### src/rtl/lsu_pkg.sv
// Shared encodings for the MEM-stage load/store master: access sizes, FSM states, lane offsets.
package lsu_pkg;

  localparam logic [1:0] SZ_BYTE = 2'b00;
  localparam logic [1:0] SZ_HALF = 2'b01;
  localparam logic [1:0] SZ_WORD = 2'b10;
  localparam logic [1:0] SZ_RSVD = 2'b11;

  typedef enum logic [1:0] {
    IDLE = 2'b00,
    RD   = 2'b01,
    WR   = 2'b10,
    DONE = 2'b11
  } state_e;

  localparam logic [1:0] OFF_B0 = 2'd0;
  localparam logic [1:0] OFF_B1 = 2'd1;
  localparam logic [1:0] OFF_B2 = 2'd2;
  localparam logic [1:0] OFF_B3 = 2'd3;
  localparam logic [1:0] OFF_H0 = 2'd0;
  localparam logic [1:0] OFF_H1 = 2'd2;

  // Big-endian: byte offset k lives at bits [31-8k -: 8], i.e. LSB at 24-8k.
  function automatic logic [4:0] lane_lsb(input logic [1:0] off);
    logic [4:0] inv;
    inv = {3'b000, ~off};
    return inv << 3;
  endfunction

endpackage

### src/rtl/lsu_mem_master_lane_align.sv
// Combinational lane steering: extracts/extends a loaded lane and merges store data into an old word.
module lsu_lane_align
  import lsu_pkg::*;
(
  input  logic [31:0] word_i,
  input  logic [1:0]  size_i,
  input  logic [1:0]  off_i,
  input  logic        unsigned_i,
  input  logic [31:0] wdata_i,
  output logic [31:0] load_o,
  output logic [31:0] merge_o
);

  logic [7:0]  byte_sel;
  logic [15:0] half_sel;
  logic [4:0]  lsb;

  always_comb begin
    lsb      = lane_lsb(off_i);
    byte_sel = word_i[lsb +: 8];
    half_sel = off_i[1] ? word_i[15:0] : word_i[31:16];
    load_o   = word_i;
    merge_o  = wdata_i;
    case (size_i)
      SZ_BYTE: begin
        load_o  = {{24{~unsigned_i & byte_sel[7]}}, byte_sel};
        merge_o = word_i;
        merge_o[lsb +: 8] = wdata_i[7:0];
      end
      SZ_HALF: begin
        load_o  = {{16{~unsigned_i & half_sel[15]}}, half_sel};
        merge_o = word_i;
        if (off_i[1]) merge_o[15:0]  = wdata_i[15:0];
        else          merge_o[31:16] = wdata_i[15:0];
      end
      default: begin
        load_o  = word_i;
        merge_o = wdata_i;
      end
    endcase
  end

endmodule

### src/rtl/lsu_mem_master.sv
// MEM-stage load/store initiator for a word-wide big-endian data memory, with sub-word RMW.
// Define LSU_MISALIGN_TRAP_EN to report misaligned/reserved-size requests via rsp_err instead of aligning them.
module lsu_mem_master
  import lsu_pkg::*;
#(
  parameter int ADDR_W = 32,
  parameter int DATA_W = 32
) (
  input  logic              clk,
  input  logic              rst,
  input  logic              req_valid,
  output logic              req_ready,
  input  logic              req_we,
  input  logic [1:0]        req_size,
  input  logic              req_unsigned,
  input  logic [ADDR_W-1:0] req_addr,
  input  logic [DATA_W-1:0] req_wdata,
  output logic              rsp_valid,
  output logic [DATA_W-1:0] rsp_rdata,
  output logic              rsp_err,
  output logic              busy,
  output logic [ADDR_W-1:0] mem_address,
  output logic [DATA_W-1:0] mem_writeData,
  output logic              mem_memwrite,
  output logic              mem_memread,
  input  logic [DATA_W-1:0] mem_out32
);

  state_e            state_q, state_d;
  logic [1:0]        off_q, off_d;
  logic [1:0]        size_q, size_d;
  logic              uns_q, uns_d;
  logic              we_q, we_d;
  logic [DATA_W-1:0] wdata_q, wdata_d;
  logic              req_ready_q, req_ready_d;
  logic              busy_q, busy_d;
  logic              rsp_valid_q, rsp_valid_d;
  logic [DATA_W-1:0] rsp_rdata_q, rsp_rdata_d;
  logic              rsp_err_q, rsp_err_d;
  logic [ADDR_W-1:0] mem_address_q, mem_address_d;
  logic [DATA_W-1:0] mem_wdata_q, mem_wdata_d;
  logic              mem_wr_q, mem_wr_d;
  logic              mem_rd_q, mem_rd_d;

  logic [1:0]  req_off;
  logic [31:0] load_data;
  logic [31:0] merge_data;

  lsu_lane_align u_align (
    .word_i     (mem_out32),
    .size_i     (size_q),
    .off_i      (off_q),
    .unsigned_i (uns_q),
    .wdata_i    (wdata_q),
    .load_o     (load_data),
    .merge_o    (merge_data)
  );

  // Offset used for the access: words ignore the low bits, halves ignore bit 0.
  always_comb begin
    case (req_size)
      SZ_BYTE: req_off = req_addr[1:0];
      SZ_HALF: req_off = {req_addr[1], 1'b0};
      default: req_off = 2'b00;
    endcase
  end

  always_comb begin
    state_d       = state_q;
    off_d         = off_q;
    size_d        = size_q;
    uns_d         = uns_q;
    we_d          = we_q;
    wdata_d       = wdata_q;
    rsp_valid_d   = 1'b0;
    rsp_rdata_d   = rsp_rdata_q;
    rsp_err_d     = rsp_err_q;
    mem_address_d = mem_address_q;
    mem_wdata_d   = mem_wdata_q;
    mem_wr_d      = 1'b0;
    mem_rd_d      = 1'b0;
    case (state_q)
      IDLE: begin
        if (req_valid) begin
          off_d         = req_off;
          size_d        = req_size;
          uns_d         = req_unsigned;
          we_d          = req_we;
          wdata_d       = req_wdata;
          mem_address_d = {req_addr[ADDR_W-1:2], 2'b00};
`ifdef LSU_MISALIGN_TRAP_EN
          if ((req_size == SZ_RSVD) ||
              (req_size == SZ_WORD && req_addr[1:0] != 2'b00) ||
              (req_size == SZ_HALF && req_addr[0])) begin
            state_d     = DONE;
            rsp_valid_d = 1'b1;
            rsp_rdata_d = '0;
            rsp_err_d   = 1'b1;
          end else
`endif
          if (!req_we || req_size == SZ_BYTE || req_size == SZ_HALF) begin
            state_d  = RD;
            mem_rd_d = 1'b1;
          end else begin
            state_d     = WR;
            mem_wr_d    = 1'b1;
            mem_wdata_d = req_wdata;
          end
        end
      end
      RD: begin
        if (we_q) begin
          state_d     = WR;
          mem_wr_d    = 1'b1;
          mem_wdata_d = merge_data;
        end else begin
          state_d     = DONE;
          rsp_valid_d = 1'b1;
          rsp_rdata_d = load_data;
          rsp_err_d   = 1'b0;
        end
      end
      WR: begin
        state_d     = DONE;
        rsp_valid_d = 1'b1;
        rsp_rdata_d = '0;
        rsp_err_d   = 1'b0;
      end
      default: state_d = IDLE;
    endcase
    busy_d      = (state_d != IDLE);
    req_ready_d = (state_d == IDLE);
  end

  // Async reset clears the write strobe mid-cycle so an interrupted WR never reaches memory.
  always_ff @(posedge clk or posedge rst) begin
    if (rst) begin
      state_q       <= IDLE;
      off_q         <= '0;
      size_q        <= '0;
      uns_q         <= 1'b0;
      we_q          <= 1'b0;
      wdata_q       <= '0;
      req_ready_q   <= 1'b1;
      busy_q        <= 1'b0;
      rsp_valid_q   <= 1'b0;
      rsp_rdata_q   <= '0;
      rsp_err_q     <= 1'b0;
      mem_address_q <= '0;
      mem_wdata_q   <= '0;
      mem_wr_q      <= 1'b0;
      mem_rd_q      <= 1'b0;
    end else begin
      state_q       <= state_d;
      off_q         <= off_d;
      size_q        <= size_d;
      uns_q         <= uns_d;
      we_q          <= we_d;
      wdata_q       <= wdata_d;
      req_ready_q   <= req_ready_d;
      busy_q        <= busy_d;
      rsp_valid_q   <= rsp_valid_d;
      rsp_rdata_q   <= rsp_rdata_d;
      rsp_err_q     <= rsp_err_d;
      mem_address_q <= mem_address_d;
      mem_wdata_q   <= mem_wdata_d;
      mem_wr_q      <= mem_wr_d;
      mem_rd_q      <= mem_rd_d;
    end
  end

  assign req_ready     = req_ready_q;
  assign busy          = busy_q;
  assign rsp_valid     = rsp_valid_q;
  assign rsp_rdata     = rsp_rdata_q;
  assign rsp_err       = rsp_err_q;
  assign mem_address   = mem_address_q;
  assign mem_writeData = mem_wdata_q;
  assign mem_memwrite  = mem_wr_q;
  assign mem_memread   = mem_rd_q;

endmodule

### config.mk
export PLATFORM = asap7
export DESIGN_NAME = lsu_mem_master
export DESIGN_NICKNAME = d
export VERILOG_FILES = /design/src/rtl/lsu_pkg.sv /design/src/rtl/lsu_mem_master_lane_align.sv /design/src/rtl/lsu_mem_master.sv
export SDC_FILE = /design/constraint.sdc
export NUM_CORES = 1
export LEC_CHECK = 0
export ABC_CLOCK_PERIOD_IN_PS = 430
export BUFFER_PORTS_ARGS = -buffer_cell BUFx2_ASAP7_75t_R
export CORE_UTILIZATION = 55
export CORNER = BC
export DETAILED_ROUTE_END_ITERATION = 16
export PLACE_DENSITY = 0.79
export SLEW_MARGIN = 5
export SYNTH_ARGS = -nofsm -noshare
export SYNTH_HDL_FRONTEND = slang
export SYNTH_SLANG_ARGS = --single-unit
export TNS_END_PERCENT = 1
### constraint.sdc
# times in ps, capacitances in fF
create_clock -name clk -period 430 [get_ports clk]
set_clock_uncertainty 15 [all_clocks]
set_input_delay 21.5 -clock clk [delete_from_list [all_inputs] [get_ports clk]]
set_output_delay 21.5 -clock clk [all_outputs]
set_load 2 [all_outputs]
### asap7_excerpts/config.mk
# Some lines of asap7/config.mk
# A value set with ?= is a default, which the design's own settings replace.
export DONT_USE_CELLS          = *x1p*_ASAP7* *xp*_ASAP7*
export DONT_USE_CELLS          += SDF* ICG*
export IO_PLACER_H             ?= M4
export IO_PLACER_V             ?= M5
export MIN_ROUTING_LAYER       ?= M2
export MIN_CLK_ROUTING_LAYER   ?= M4
export MAX_ROUTING_LAYER       ?= M7
### asap7_excerpts/tech.lef
# Some lines of asap7/lef/asap7_tech_1x_201209.lef
LAYER M2
  TYPE ROUTING ;
  DIRECTION HORIZONTAL ;
  WIDTH 0.018 ;
  PITCH 0.045 0.036 ;
END M2
LAYER M3
  TYPE ROUTING ;
  DIRECTION VERTICAL ;
  PITCH 0.036 ;
  WIDTH 0.018 ;
END M3
LAYER M4
  TYPE ROUTING ;
  DIRECTION HORIZONTAL ;
  PITCH 0.048 ;
  WIDTH 0.024 ;
END M4
LAYER M5
  TYPE ROUTING ;
  DIRECTION VERTICAL ;
  PITCH 0.048 ;
  WIDTH 0.024 ;
END M5
LAYER M6
  TYPE ROUTING ;
  DIRECTION HORIZONTAL ;
  PITCH 0.064 ;
  WIDTH 0.032 ;
END M6
LAYER M7
  TYPE ROUTING ;
  DIRECTION VERTICAL ;
  PITCH 0.064 ;
  WIDTH 0.032 ;
  TYPE ROUTING ;
  DIRECTION VERTICAL ;
END M7
# Some lines of asap7/lef/asap7sc7p5t_28_R_1x_220121a.lef
SITE asap7sc7p5t
  CLASS CORE ;
  SIZE 0.054 BY 0.270 ;
END asap7sc7p5t
### asap7_excerpts/setRC.tcl
# Some lines of asap7/setRC.tcl
# kohm/um and fF/um, for estimates until the routed wires are extracted.
set_layer_rc -layer M2 -resistance 4.62311E-02 -capacitance 1.84542E-01
set_layer_rc -layer M3 -resistance 3.63251E-02 -capacitance 1.53955E-01
set_layer_rc -layer M4 -resistance 2.03083E-02 -capacitance 1.89434E-01
set_layer_rc -layer M5 -resistance 1.93005E-02 -capacitance 1.71593E-01
set_layer_rc -layer M6 -resistance 1.18619E-02 -capacitance 1.76146E-01
set_layer_rc -layer M7 -resistance 1.25311E-02 -capacitance 1.47030E-01
set_wire_rc -signal -resistance 3.23151E-02 -capacitance 1.73323E-01
set_wire_rc -clock -resistance 5.13971E-02 -capacitance 1.44549E-01
### asap7_excerpts/cells.lib
/* Parts of the Liberty data used for synthesis and timing (excerpt, values as in the source). It
   holds, for a selection of cell families, the type with the most instances after synthesis (run
   1). It also covers part of the worst setup path after synthesis (run 1). Delay tables are given
   for some arcs of that path. Where several tables fit an arc's edges, the slowest sets its delay;
   tables that set no delay on this path are left out. All files have the units and conditions of
   the first. Everything else is left out. */
/* asap7/lib/NLDM/asap7sc7p5t_AO_RVT_FF_nldm_211120.lib.gz */
library (asap7sc7p5t_AO_RVT_FF_nldm_211120) {
  delay_model : table_lookup;
  capacitive_load_unit (1,ff);
  leakage_power_unit : "1pW";
  time_unit : "1ps";
  voltage_unit : "1V";
  nom_temperature : 0;
  nom_voltage : 0.77;
  operating_conditions (PVT_0P77V_0C) {
    process : 1;
    temperature : 0;
    voltage : 0.77;
  }
  lu_table_template (delay_template_7x7_x1) {
    variable_1 : input_net_transition;
    variable_2 : total_output_net_capacitance;
  }
  cell (AOI21x1_ASAP7_75t_R) {
    area : 0.11664;
    pin (Y) {
      direction : output;
      function : "(!A1 * !B) + (!A2 * !B)";
      max_capacitance : 23.04;
      timing () {
        related_pin : "B";
        timing_sense : negative_unate;
        timing_type : combinational;
        when : "(A1 * !A2)";
        cell_rise (delay_template_7x7_x1) {
          index_1 ("5, 10, 20, 40, 80, 160, 320");
          index_2 ("0.36, 0.72, 1.44, 2.88, 5.76, 11.52, 23.04");
          values ( \
            "6.58224, 7.57425, 9.47029, 13.229, 20.5693, 35.1955, 64.3612", \
            "8.05003, 9.04459, 10.9626, 14.6989, 22.0752, 36.696, 65.8836", \
            "10.1169, 11.4443, 13.8547, 17.8818, 25.2913, 39.8242, 68.9943", \
            "12.9424, 14.6526, 17.8209, 23.0963, 31.6689, 46.3363, 75.462", \
            "16.785, 19.029, 23.0274, 29.9133, 41.2563, 59.0409, 88.1461", \
            "22.3696, 25.2988, 30.3598, 39.3327, 54.1722, 77.5126, 113.554", \
            "30.5717, 34.2711, 40.972, 52.4448, 71.599, 102.22, 149.492" \
          );
        }
      }
    }
    pin (A1) {
      direction : input;
      capacitance : 1.23979;
    }
    pin (A2) {
      direction : input;
      capacitance : 1.08977;
    }
    pin (B) {
      direction : input;
      capacitance : 1.24162;
    }
  }
}
/* asap7/lib/NLDM/asap7sc7p5t_INVBUF_RVT_FF_nldm_220122.lib.gz */
library (asap7sc7p5t_INVBUF_RVT_FF_nldm_211120) {
  lu_table_template (delay_template_7x7_x1) {
    variable_1 : input_net_transition;
    variable_2 : total_output_net_capacitance;
  }
  cell (BUFx6f_ASAP7_75t_R) {
    area : 0.1458;
    pin (Y) {
      direction : output;
      function : "A";
      max_capacitance : 184.32;
      timing () {
        related_pin : "A";
        timing_sense : positive_unate;
        timing_type : combinational;
        cell_rise (delay_template_7x7_x1) {
          index_1 ("5, 10, 20, 40, 80, 160, 320");
          index_2 ("2.88, 5.76, 11.52, 23.04, 46.08, 92.16, 184.32");
          values ( \
            "11.1796, 12.8783, 15.8158, 21.211, 31.6714, 52.4367, 93.878", \
            "12.7552, 14.4453, 17.3573, 22.7503, 33.1754, 54.0266, 95.4381", \
            "15.2904, 17.0001, 19.9247, 25.3504, 35.7968, 56.5456, 97.9057", \
            "18.7636, 20.5212, 23.5191, 28.9429, 39.4394, 60.216, 101.649", \
            "23.2679, 25.1298, 28.2278, 33.6601, 44.03, 64.9119, 106.453", \
            "28.7549, 30.8306, 34.1025, 39.6278, 50.11, 70.8639, 112.367", \
            "34.8474, 37.2272, 40.9109, 46.8083, 57.3144, 77.7961, 119.399" \
          );
        }
      }
    }
    pin (A) {
      direction : input;
      capacitance : 1.33316;
    }
  }
  cell (INVx1_ASAP7_75t_R) {
    area : 0.04374;
    leakage_power () {
      value : 32.6162;
    }
    pin (Y) {
      direction : output;
      function : "!A";
      max_capacitance : 46.08;
    }
    pin (A) {
      direction : input;
      capacitance : 0.683716;
    }
  }
}
/* asap7/lib/NLDM/asap7sc7p5t_OA_RVT_FF_nldm_211120.lib.gz */
library (asap7sc7p5t_OA_RVT_FF_nldm_211120) {
  cell (OA21x2_ASAP7_75t_R) {
    area : 0.10206;
    leakage_power () {
      value : 118.393;
    }
    pin (Y) {
      direction : output;
      function : "(A1 * B) + (A2 * B)";
      max_capacitance : 92.16;
    }
    pin (A1) {
      direction : input;
      capacitance : 0.618357;
    }
    pin (A2) {
      direction : input;
      capacitance : 0.64849;
    }
    pin (B) {
      direction : input;
      capacitance : 0.636321;
    }
  }
}
/* asap7/lib/NLDM/asap7sc7p5t_SEQ_RVT_FF_nldm_220123.lib */
library (asap7sc7p5t_SEQ_RVT_FF_nldm_220123) {
  cell (DFFASRHQNx1_ASAP7_75t_R) {
    area : 0.37908;
    leakage_power () {
      value : 190.671;
    }
    pin (QN) {
      direction : output;
      function : "IQN";
      max_capacitance : 46.08;
    }
    pin (CLK) {
      direction : input;
      capacitance : 0.503152;
    }
    pin (D) {
      direction : input;
      capacitance : 0.623429;
    }
    pin (RESETN) {
      direction : input;
      capacitance : 0.802909;
    }
    pin (SETN) {
      direction : input;
      capacitance : 1.16446;
    }
    ff (IQN,IQNN) {
      clear : "!SETN";
      clocked_on : "CLK";
      next_state : "!D";
      preset : "!RESETN";
    }
  }
}
# == Word-level counts from Yosys, hierarchy flattened ==
# Index checks and enable logic that the tools add are counted.
# word_totals
ff_bits,140
inputBits,103
out_inout_bits,102
elab_cells,72
# op_classes
addsub,1
eq_ne,8
shifts,3
muxes,28
bitwise,4
n_reduce_logical,13
# ops
operator,n
32-bit one-hot mux with 2 select lines,4
32-bit 2-to-1 mux,4
16-bit 2-to-1 mux,3
32-bit bitwise mux,1
8-bit by 7-bit variable shift with 32-bit output (first input constant),1
32-bit by 6-bit variable part select with 8-bit output,1
8-bit by 7-bit variable part select with 32-bit output,1
1-bit 2-to-1 mux,9
2-bit logical NOT,4
2-bit inequality test (second input constant),4
5-bit negator with 7-bit output,1
2-bit by 1-bit equality test with 1-bit output (second input constant),3
1-bit one-hot mux with 2 select lines,3
2-bit one-hot mux with 3 select lines,1
2-bit nonzero test,3
2-bit 2-to-1 mux,2
2-bit one-hot mux with 2 select lines,1
2-bit AND reduction,2
4-bit AND reduction,1
1-bit AND,2
2-bit equality test (second input constant),1
1-bit logical OR,2
2-bit inverter,1
1-bit logical NOT,1
1-bit inverter,1

# == Depth between registers and ports, before layout ==
# Gate-level depths: netlist (run 1).
# depth
depth_word,7
mapped_depth,10

# == Modules after synthesis ==
# A second synthesis (run 1) with hierarchy kept.
# hier_totals
hier_cells,838
hier_area_um2,119.600
# by_module_without_submodules
mod,n_inst,cells_each,area_each_um2,seq_area_each_um2
lsu_mem_master,1,651,99.100,52.692
lsu_lane_align,1,187,20.499,0.000

# == Worst setup path before layout (run 1) ==
# Ideal clock, no wire load.
# synth_timing
path_type,reg2reg
startpoint,register state_q[0]
endpoint,"register mem_wdata_q[16], in the netlist mem_writeData[16]"
setup_time_ps,15.2
arrival_ps,190.0
required_time_ps,399.8
path_slack_ps,209.8
stages_incl_launch_ff,10
path_buffers,3
cell_sequence,DFFASRHQNx1 -> NAND2x2 -> OR2x2 -> BUFx3 -> OA22x2 -> BUFx6f -> INVx4 -> BUFx6f -> OA211x2 -> AOI21x1
# synth_via
elab_chain_len,3
word_cells_on_any_way,8
classes_between,eq/ne: 4; mux: 1; reduce/logical: 3
# synth_rtl
item,line_no,rtl
"start, declared",lsu_mem_master.sv:29,"state_e state_q, state_d;"
"start signal, assigned",lsu_mem_master.sv:154,state_q <= state_d;
2-bit by 1-bit equality test with 1-bit output or 2-bit logical NOT (tied branches),lsu_mem_master.sv:82,case (state_q)
2-bit inequality test (no line) or 2-bit nonzero test (tied branches),--,
4-bit AND reduction (no line),--,
"end signal, assigned",lsu_mem_master.sv:166,mem_wdata_q <= mem_wdata_d;
"end, declared",lsu_mem_master.sv:41,"logic [DATA_W-1:0] mem_wdata_q, mem_wdata_d;"
# Parallel ways exist; a longest one is shown, timed or not.
# A chain may end at the register's enable or synchronous reset.

# == Worst setup path in the final report (run 1) ==
# Same ends and word-level chain as after synthesis.

# == The excerpt's cells in the synthesized netlist (run 1) ==
# synth_cell_usage
lib_cell,n,area_um2
DFFASRHQNx1,139,52.692
INVx1,124,5.424
OA21x2,91,9.287
AOI21x1,9,1.050
BUFx6f,4,0.583
other types (27),419,43.098
all cells,786,112.135

# == Cell delays on the worst setup path before layout (run 1) ==
# Ideal clock, no wire load.
# synth_launch
path_type,reg2reg
launch_clk_at_ps,0.0
# synth_path_arcs
lib_cell,pins,edge_in_out,input_transition_ps,load_cap_fF,arc_delay_ps
DFFASRHQNx1,CLK->QN,rise->fall,0.0,5.19,52.9
NAND2x2,A->Y,fall->rise,37.8,1.18,15.4
OR2x2,B->Y,rise->rise,15.7,0.69,15.4
BUFx3,A->Y,rise->rise,5.9,4.64,15.3
OA22x2,A1->Y,rise->rise,12.5,1.33,18.7
BUFx6f,A->Y,rise->rise,8.8,7.11,14.8
INVx4,A->Y,rise->fall,10.5,4.14,6.7
BUFx6f,A->Y,fall->fall,7.9,5.66,14.2
OA211x2,C->Y,fall->fall,8.2,1.24,27.7
AOI21x1,B->Y,fall->rise,10.8,0.62,9.0
# synth_path_end
arrival_ps,190.0
required_time_ps,399.8
path_slack_ps,209.8

==> metrics, run 1 <==
buffers added on ports=201; die area=265.0 sq um; HPWL after detailed placement=1972 um; actual slew at the worst max-slew pin=241.3 ps; xor/xnor cell area share of the yosys netlist=0; cell area after layout=163.0 sq um; adder-cell share of the synthesized area=0; wire length of the first global-routing pass=4724 um; total global-route track usage=0.1410; number of gates resized after CTS=0; Hold Slack=-12.05 ps; result of the run=complete, but fails checks; Max rail drop VDD=7.451 mV; type of the most critical hold path=primary input to async pin; path type of the worst setup path=flip-flop to flip-flop; I/O Pins=205; category of cells accounting for the largest share of critical-path delay=compound AO/OA/AOI/OAI gates; Mapped Avg Cell Area=0.1427 sq um; cells after synthesis=786; slowest cell on the critical path=NAND2x1; flip-flop and latch count after synthesis=139; via count of the first global-routing pass=9187; area fraction in and, or, nand and nor cells after synthesis=0.1138; final max-slew violation count=0; source-to-sink clock delay at the later pin of the worst-skew pair=63 ps; overall power=3333 uW; cell row count=52; clock input transition at the sequential cells of the worst setup and hold paths=13 ps; combined area of all synthesized cells=112.1 sq um; total power per unit cell area=20450 mW/mm^2; count of cell types in the netlist=32; top fanout value on the critical path=40; Worst EP arrival=424 ps; leakage dissipation=0.08263 uW; length of routed wiring on M2=980 um; number of synthesis warnings=1; unrepaired setup endpoints after global routing=no; TNS Setup=0 ps; library cell used as clock root buffer=BUFx4; # nets final=1549; effective utilization at floorplan=0.5624; main combinational cell family by area after synthesis=compound AO/OA/AOI/OAI gates; detailed-route wire length per cell=2.229 um; fraction of final layout cells sized beyond drive strength 1=0.5425; diodes inserted=0; buffer and inverter count on the worst path=2; count of clock tree sinks=139; relative area change from synthesis to final layout=45.36%; overall via count from detail_route=10990; Vert. Die Dim=16.28 um; RePlAce Congestion=0.5639; data required time of the worst path=461 ps; routed length on M4=573 um; Final Hold Violating Endpoints=5; DRC violation count after routing=0; fraction of the mapped netlist area in compound gates=0.3199; remaining max-slew budget at the tightest pin=0.2460; DIE WIDTH=16.28 um; total global routing overflow=0; nature of the critical path endpoint=flip-flop; Core Box Area=199.4 sq um; critical-path cell list=INVx1 > NAND2x1 > OA22x2 > INVx4 > OA211x2 > AOI21x1; clock tree from TritonCTS=done; M3 wire length=1801 um; Fmax=2548 MHz; setup violators final=0; DRC marker count from the first detailed-route iteration=312; Worst path max stage delay=67 ps; number of nets with antenna violations after detailed routing=0; register area share after synthesis=0.4699; H-tree level count=4; TritonCTS Buffers=17; detailed-route vias per instance=7.037; period utilization=0.9125; wire length after detailed routing=3481 um; Max Cap Violations=0; violations in the final reports=negative hold slack; clock period minus final worst setup slack=392.4 ps; crit start category=flip-flop; pin count of the biggest net entering global routing=98; maximum buffer depth of the clock tree=2; placed instance area=131.4 sq um; number of search-and-repair iterations in the first detailed-routing pass=4
[worst paths after layout]
kind                       slack [ps]                             to                          start  cells after the start
max                                38  mem_writeData[16]$_DFFE_PP0P_           state_q[0]$_DFF_PP0_                      6
min                               -12    mem_address[11]$_DFFE_PP0P_                            rst                      4
max reg2reg                        38  mem_writeData[16]$_DFFE_PP0P_           state_q[0]$_DFF_PP0_                      6
min reg2reg                        25  mem_writeData[22]$_DFFE_PP0P_  mem_writeData[22]$_DFFE_PP0P_                      1
max in group asynchronous         311            req_ready$_DFF_PP1_                            rst                      4
min in group clk                    1      rsp_rdata[12]$_DFFE_PP0P_                  mem_out32[28]                      5
[sequential cells by signal, indices dropped and copies added (netlist names)]
name           cells
rsp_valid          1
size_q             2
we_q               1
req_ready          1
uns_q              1
wdata_q           32
off_q              2
mem_address       30
mem_memwrite       1
rsp_rdata         32
busy               1
mem_writeData     32
mem_memread        1
state_q            2
[metrics by stage]
| stage | instances | setup WS, ps | utilization |
|---|---|---|---|
| final | 1562 | 37.61 | 0.8175 |
| after floorplan | 926 | 32.09 | - |
| after global routing | 1562 | 35.34 | 0.8175 |
| after CTS | 1444 | 83.08 | 0.7734 |
| after detailed placement | 1171 | 88.62 | 0.6590 |
| after global placement | 1171 | 90.34 | 0.6590 |
[synth_stat cells, drive strengths merged]
library cell  instances  area, sq um
DFFASRHQN           139        52.69
INV                 125        5.511
OA21                 91        9.287
BUF                  66        5.220
NAND2                61        5.395
OAI21                41        4.782
OR2                  36        3.149
AO22                 35        4.680
AO21                 33        2.887
OA211                31        3.616
AO32                 28        3.266
AO221                23        3.353
AND2                 18        1.575
OR3                  17        1.487
AND3                 11       0.9623
AOI21                 9        1.050
OAI22                 8        1.166
AO222                 4       0.6998
OA221                 2       0.4666
OA22                  2       0.2916
AOI211                1       0.1750
AOI22                 1       0.1458
NOR2                  1      0.08748
OR4                   1       0.1021
TIEHI                 1      0.04374
TIELO                 1      0.04374
[report_power, final]
part           internal [uW]  switching (uW)
clock network            301             208
registers                820             191
logic                    931             881
[cells by family after synthesis]
family / count (synthesis)
AOI/OAI and AO/OA: 309
DFF: 139
buffers and inverters: 191
other: 2
and+or+nand+nor: 145
[cell type report]
| cell class | count | area [sq um] |
|---|---|---|
| Clock buffer | 23 | 4.491 |
| Clock inverter | 8 | 0.6853 |
| Fill cell | 819 | 36.39 |
| Inverter | 125 | 5.540 |
| Multi-Input combinational cell | 454 | 48.62 |
| Sequential cell | 139 | 52.69 |
| Tap cell | 104 | 3.033 |
| Tie cell | 142 | 6.211 |
| Timing Repair Buffer | 567 | 41.73 |
[what timing repair did]
action | 4_1_cts | 5_1_grt
hold buffers | 242 | 117
setup buffers | 0 | 0
hold endpoints to repair | 216 | 170
[routing by layer]
layer  vias up  GRT usage  part of all wire
M2        5767     0.3214              0.28
M4         160    0.04077              0.16
M5           2    0.03955             0.036
M3        1175     0.2880              0.52
M7           -          0                 0
M6           0          0                 0
M1        3888          -                 -
[worst register-to-register path: cells and delay by family, from the launching register on]
kind                   cells  stage delay (ps)
buffers and inverters      2               61
AO/OA/AOI/OAI              3              174
flip-flops                 1               60
AND/OR/NAND/NOR            1               67
[layout by cell type, fill, tap and decap left out, types with 16 or more instances in the layout]
master and instances:
OR3x1 17, AND2x2 18, NAND2x1 60, INVx1 123
AO21x1 33, AO22x1 29, DFFASRHQNx1 139, AO32x1 28
OR2x2 36, TIEHIx1 139, OAI21x1 41, AO221x1 23
BUFx10 16, BUFx2 561, OA211x2 31, OA21x2 91
No activity file was read; power rests on OpenSTA's default activity.
==> inputs of run 2 (changes only) <==
ABC_CLOCK_PERIOD_IN_PS = 410   (was 430)
CORE_ASPECT_RATIO = 1.25   (was default)
clock period = 410 ps   (was 430 ps; I/O delays follow)
==> metrics, run 2 (same netlist as run 1, synthesis figures left out) <==
result of the run=complete, but fails checks; violations in the final reports=negative hold slack; Core Box Area=199.6 sq um; path type of the worst setup path=flip-flop to flip-flop; number of search-and-repair iterations in the first detailed-routing pass=4; FF/Latch Area=52.69 sq um; Reg-to-Reg Start=state_q[1]$_DFF_PP0_; DRC marker count from the first detailed-route iteration=328; reg-to-reg critical path endpoint=mem_writeData[4]$_DFFE_PP0P_; wire length after detailed routing=3419 um; top fanout value on the critical path=40; setup violators final=0; effective utilization at floorplan=0.5619; detailed-route vias per instance=6.823; Max Cap Violations=0; area of the multi-input gates=48.62 sq um; via count of the first global-routing pass=9540; Place WS=120.8 ps; clock period minus final worst setup slack=298.2 ps; HPWL after detailed placement=2022 um; Fmax=3354 MHz; remaining max-slew budget at the tightest pin=0.3346; commonest cells after routing, fill and taps aside=BUFx2 (575), DFFASRHQNx1 (139), TIEHIx1 (139); DRC violation count after routing=0; Vert. Die Dim=17.96 um; Worst EP arrival=331 ps; maximum buffer depth of the clock tree=2; minimum setup slack among reg-to-reg paths=112 ps; diodes inserted=0; final max-slew violation count=0; count of clock tree sinks=139; overall via count from detail_route=10880; FILL cells=821; most common library cell in the layout ignoring fill and taps=BUFx2; crit start category=flip-flop; buffers added on ports=201; # nets final=1569; fraction of final layout cells sized beyond drive strength 1=0.5490; actual slew at the worst max-slew pin=212.9 ps; number of nets with antenna violations after detailed routing=0; DIE WIDTH=14.77 um; TNS Setup=0 ps; number of cells traversed by the worst register-to-register path=7; total global routing overflow=0; unrepaired setup endpoints after global routing=no; H-tree level count=4; leakage dissipation=0.08393 uW; Hold Slack=-0.7563 ps; clock input transition at the sequential cells of the worst setup and hold paths=12 ps; nature of the critical path endpoint=flip-flop; post-CTS repair timing setup buffer count=0; die area=265.3 sq um; pin count of the biggest net entering global routing=98; clock tree from TritonCTS=done; RePlAce Congestion=0.5825; total global-route track usage=0.1413; total power per unit cell area=21250 mW/mm^2; cell area after layout=165.5 sq um; relative area change from synthesis to final layout=47.60%; Final Hold Violating Endpoints=2; slack of the critical path=111.8 ps; source-to-sink clock delay at the later pin of the worst-skew pair=63 ps; library cell used as clock root buffer=BUFx4; Max rail drop VDD=7.826 mV; I/O Pins=205; type of the most critical hold path=primary input to async pin; period utilization=0.7272; wire length of the first global-routing pass=4756 um; number of gates resized after CTS=0; detailed-route wire length per cell=2.144 um; data required time of the worst path=443 ps; TritonCTS Buffers=17; placed instance area=132.2 sq um; cell row count=58
[run 2: cell count changes in the layout (fill, tap and decap cells not counted), sizes merged]
cell / delta
CKINVDC: +2
BUF: +19
[run 2: worst max path at each step]
stage | from | end | slack (ps) | cells past startpoint
floorplan | rst | req_ready$_DFF_PP1_ | 13 | 1
global placement | state_q[1]$_DFF_PP0_ | mem_writeData[17]$_DFFE_PP0P_ | 127 | 6
detailed placement | state_q[1]$_DFF_PP0_ | mem_writeData[20]$_DFFE_PP0P_ | 121 | 6
CTS | state_q[1]$_DFF_PP0_ | mem_writeData[19]$_DFFE_PP0P_ | 120 | 6
global route | state_q[0]$_DFF_PP0_ | mem_writeData[29]$_DFFE_PP0P_ | 108 | 7
finish | state_q[1]$_DFF_PP0_ | mem_writeData[4]$_DFFE_PP0P_ | 112 | 7
[run 2: timing repair]
item	in CTS	in global routing
hold buffers	246	128
endpoints found under the setup margin	0	0
endpoints found under the hold margin	194	181
[run 2: final cells by class]
cell class | count | share of cell area
clock buffers | 22 | 0.02704
flip-flops and latches | 139 | 0.3184
repair buffers | 587 | 0.2614
multi-input cells | 454 | 0.2938
inverters | 125 | 0.03347
well taps | 116 | 0.02044
clock inverters | 10 | 0.008016
tie cells | 142 | 0.03753
[run 2: routing by layer]
metal	wire length [um]	track usage	up-vias
M2	940	0.3044	5634
M3	1791	0.2945	1144
M5	138	0.05118	2
M1	-	-	3929
M4	548	0.04490	173
M7	0	0	-
M6	0	0	0
[run 2: through the flow]
step | util | power, uW | cells
floorplan | - | 2347 | 926
global placement | 0.6623 | 2631 | 1188
detailed placement | 0.6623 | 2646 | 1188
CTS | 0.7813 | 3405 | 1466
global route | 0.8293 | 3606 | 1595
finish | 0.8293 | 3516 | 1595
[run 2: critical path: stages (launching register included)]
cell,delay (ps)
DFFASRHQNx1,61
NAND2x2,10
OR2x2,20
OA22x2,50
INVx4,51
OAI21x1,21
OAI22x1,15
BUFx2,18
[run 2: where the power goes]
group	total [uW]	internal (uW)	switching, uW	leakage, uW
clock	548	322	226	0.00497
combinational	1930	985	940	0.0628
sequential	1040	860	183	0.0162
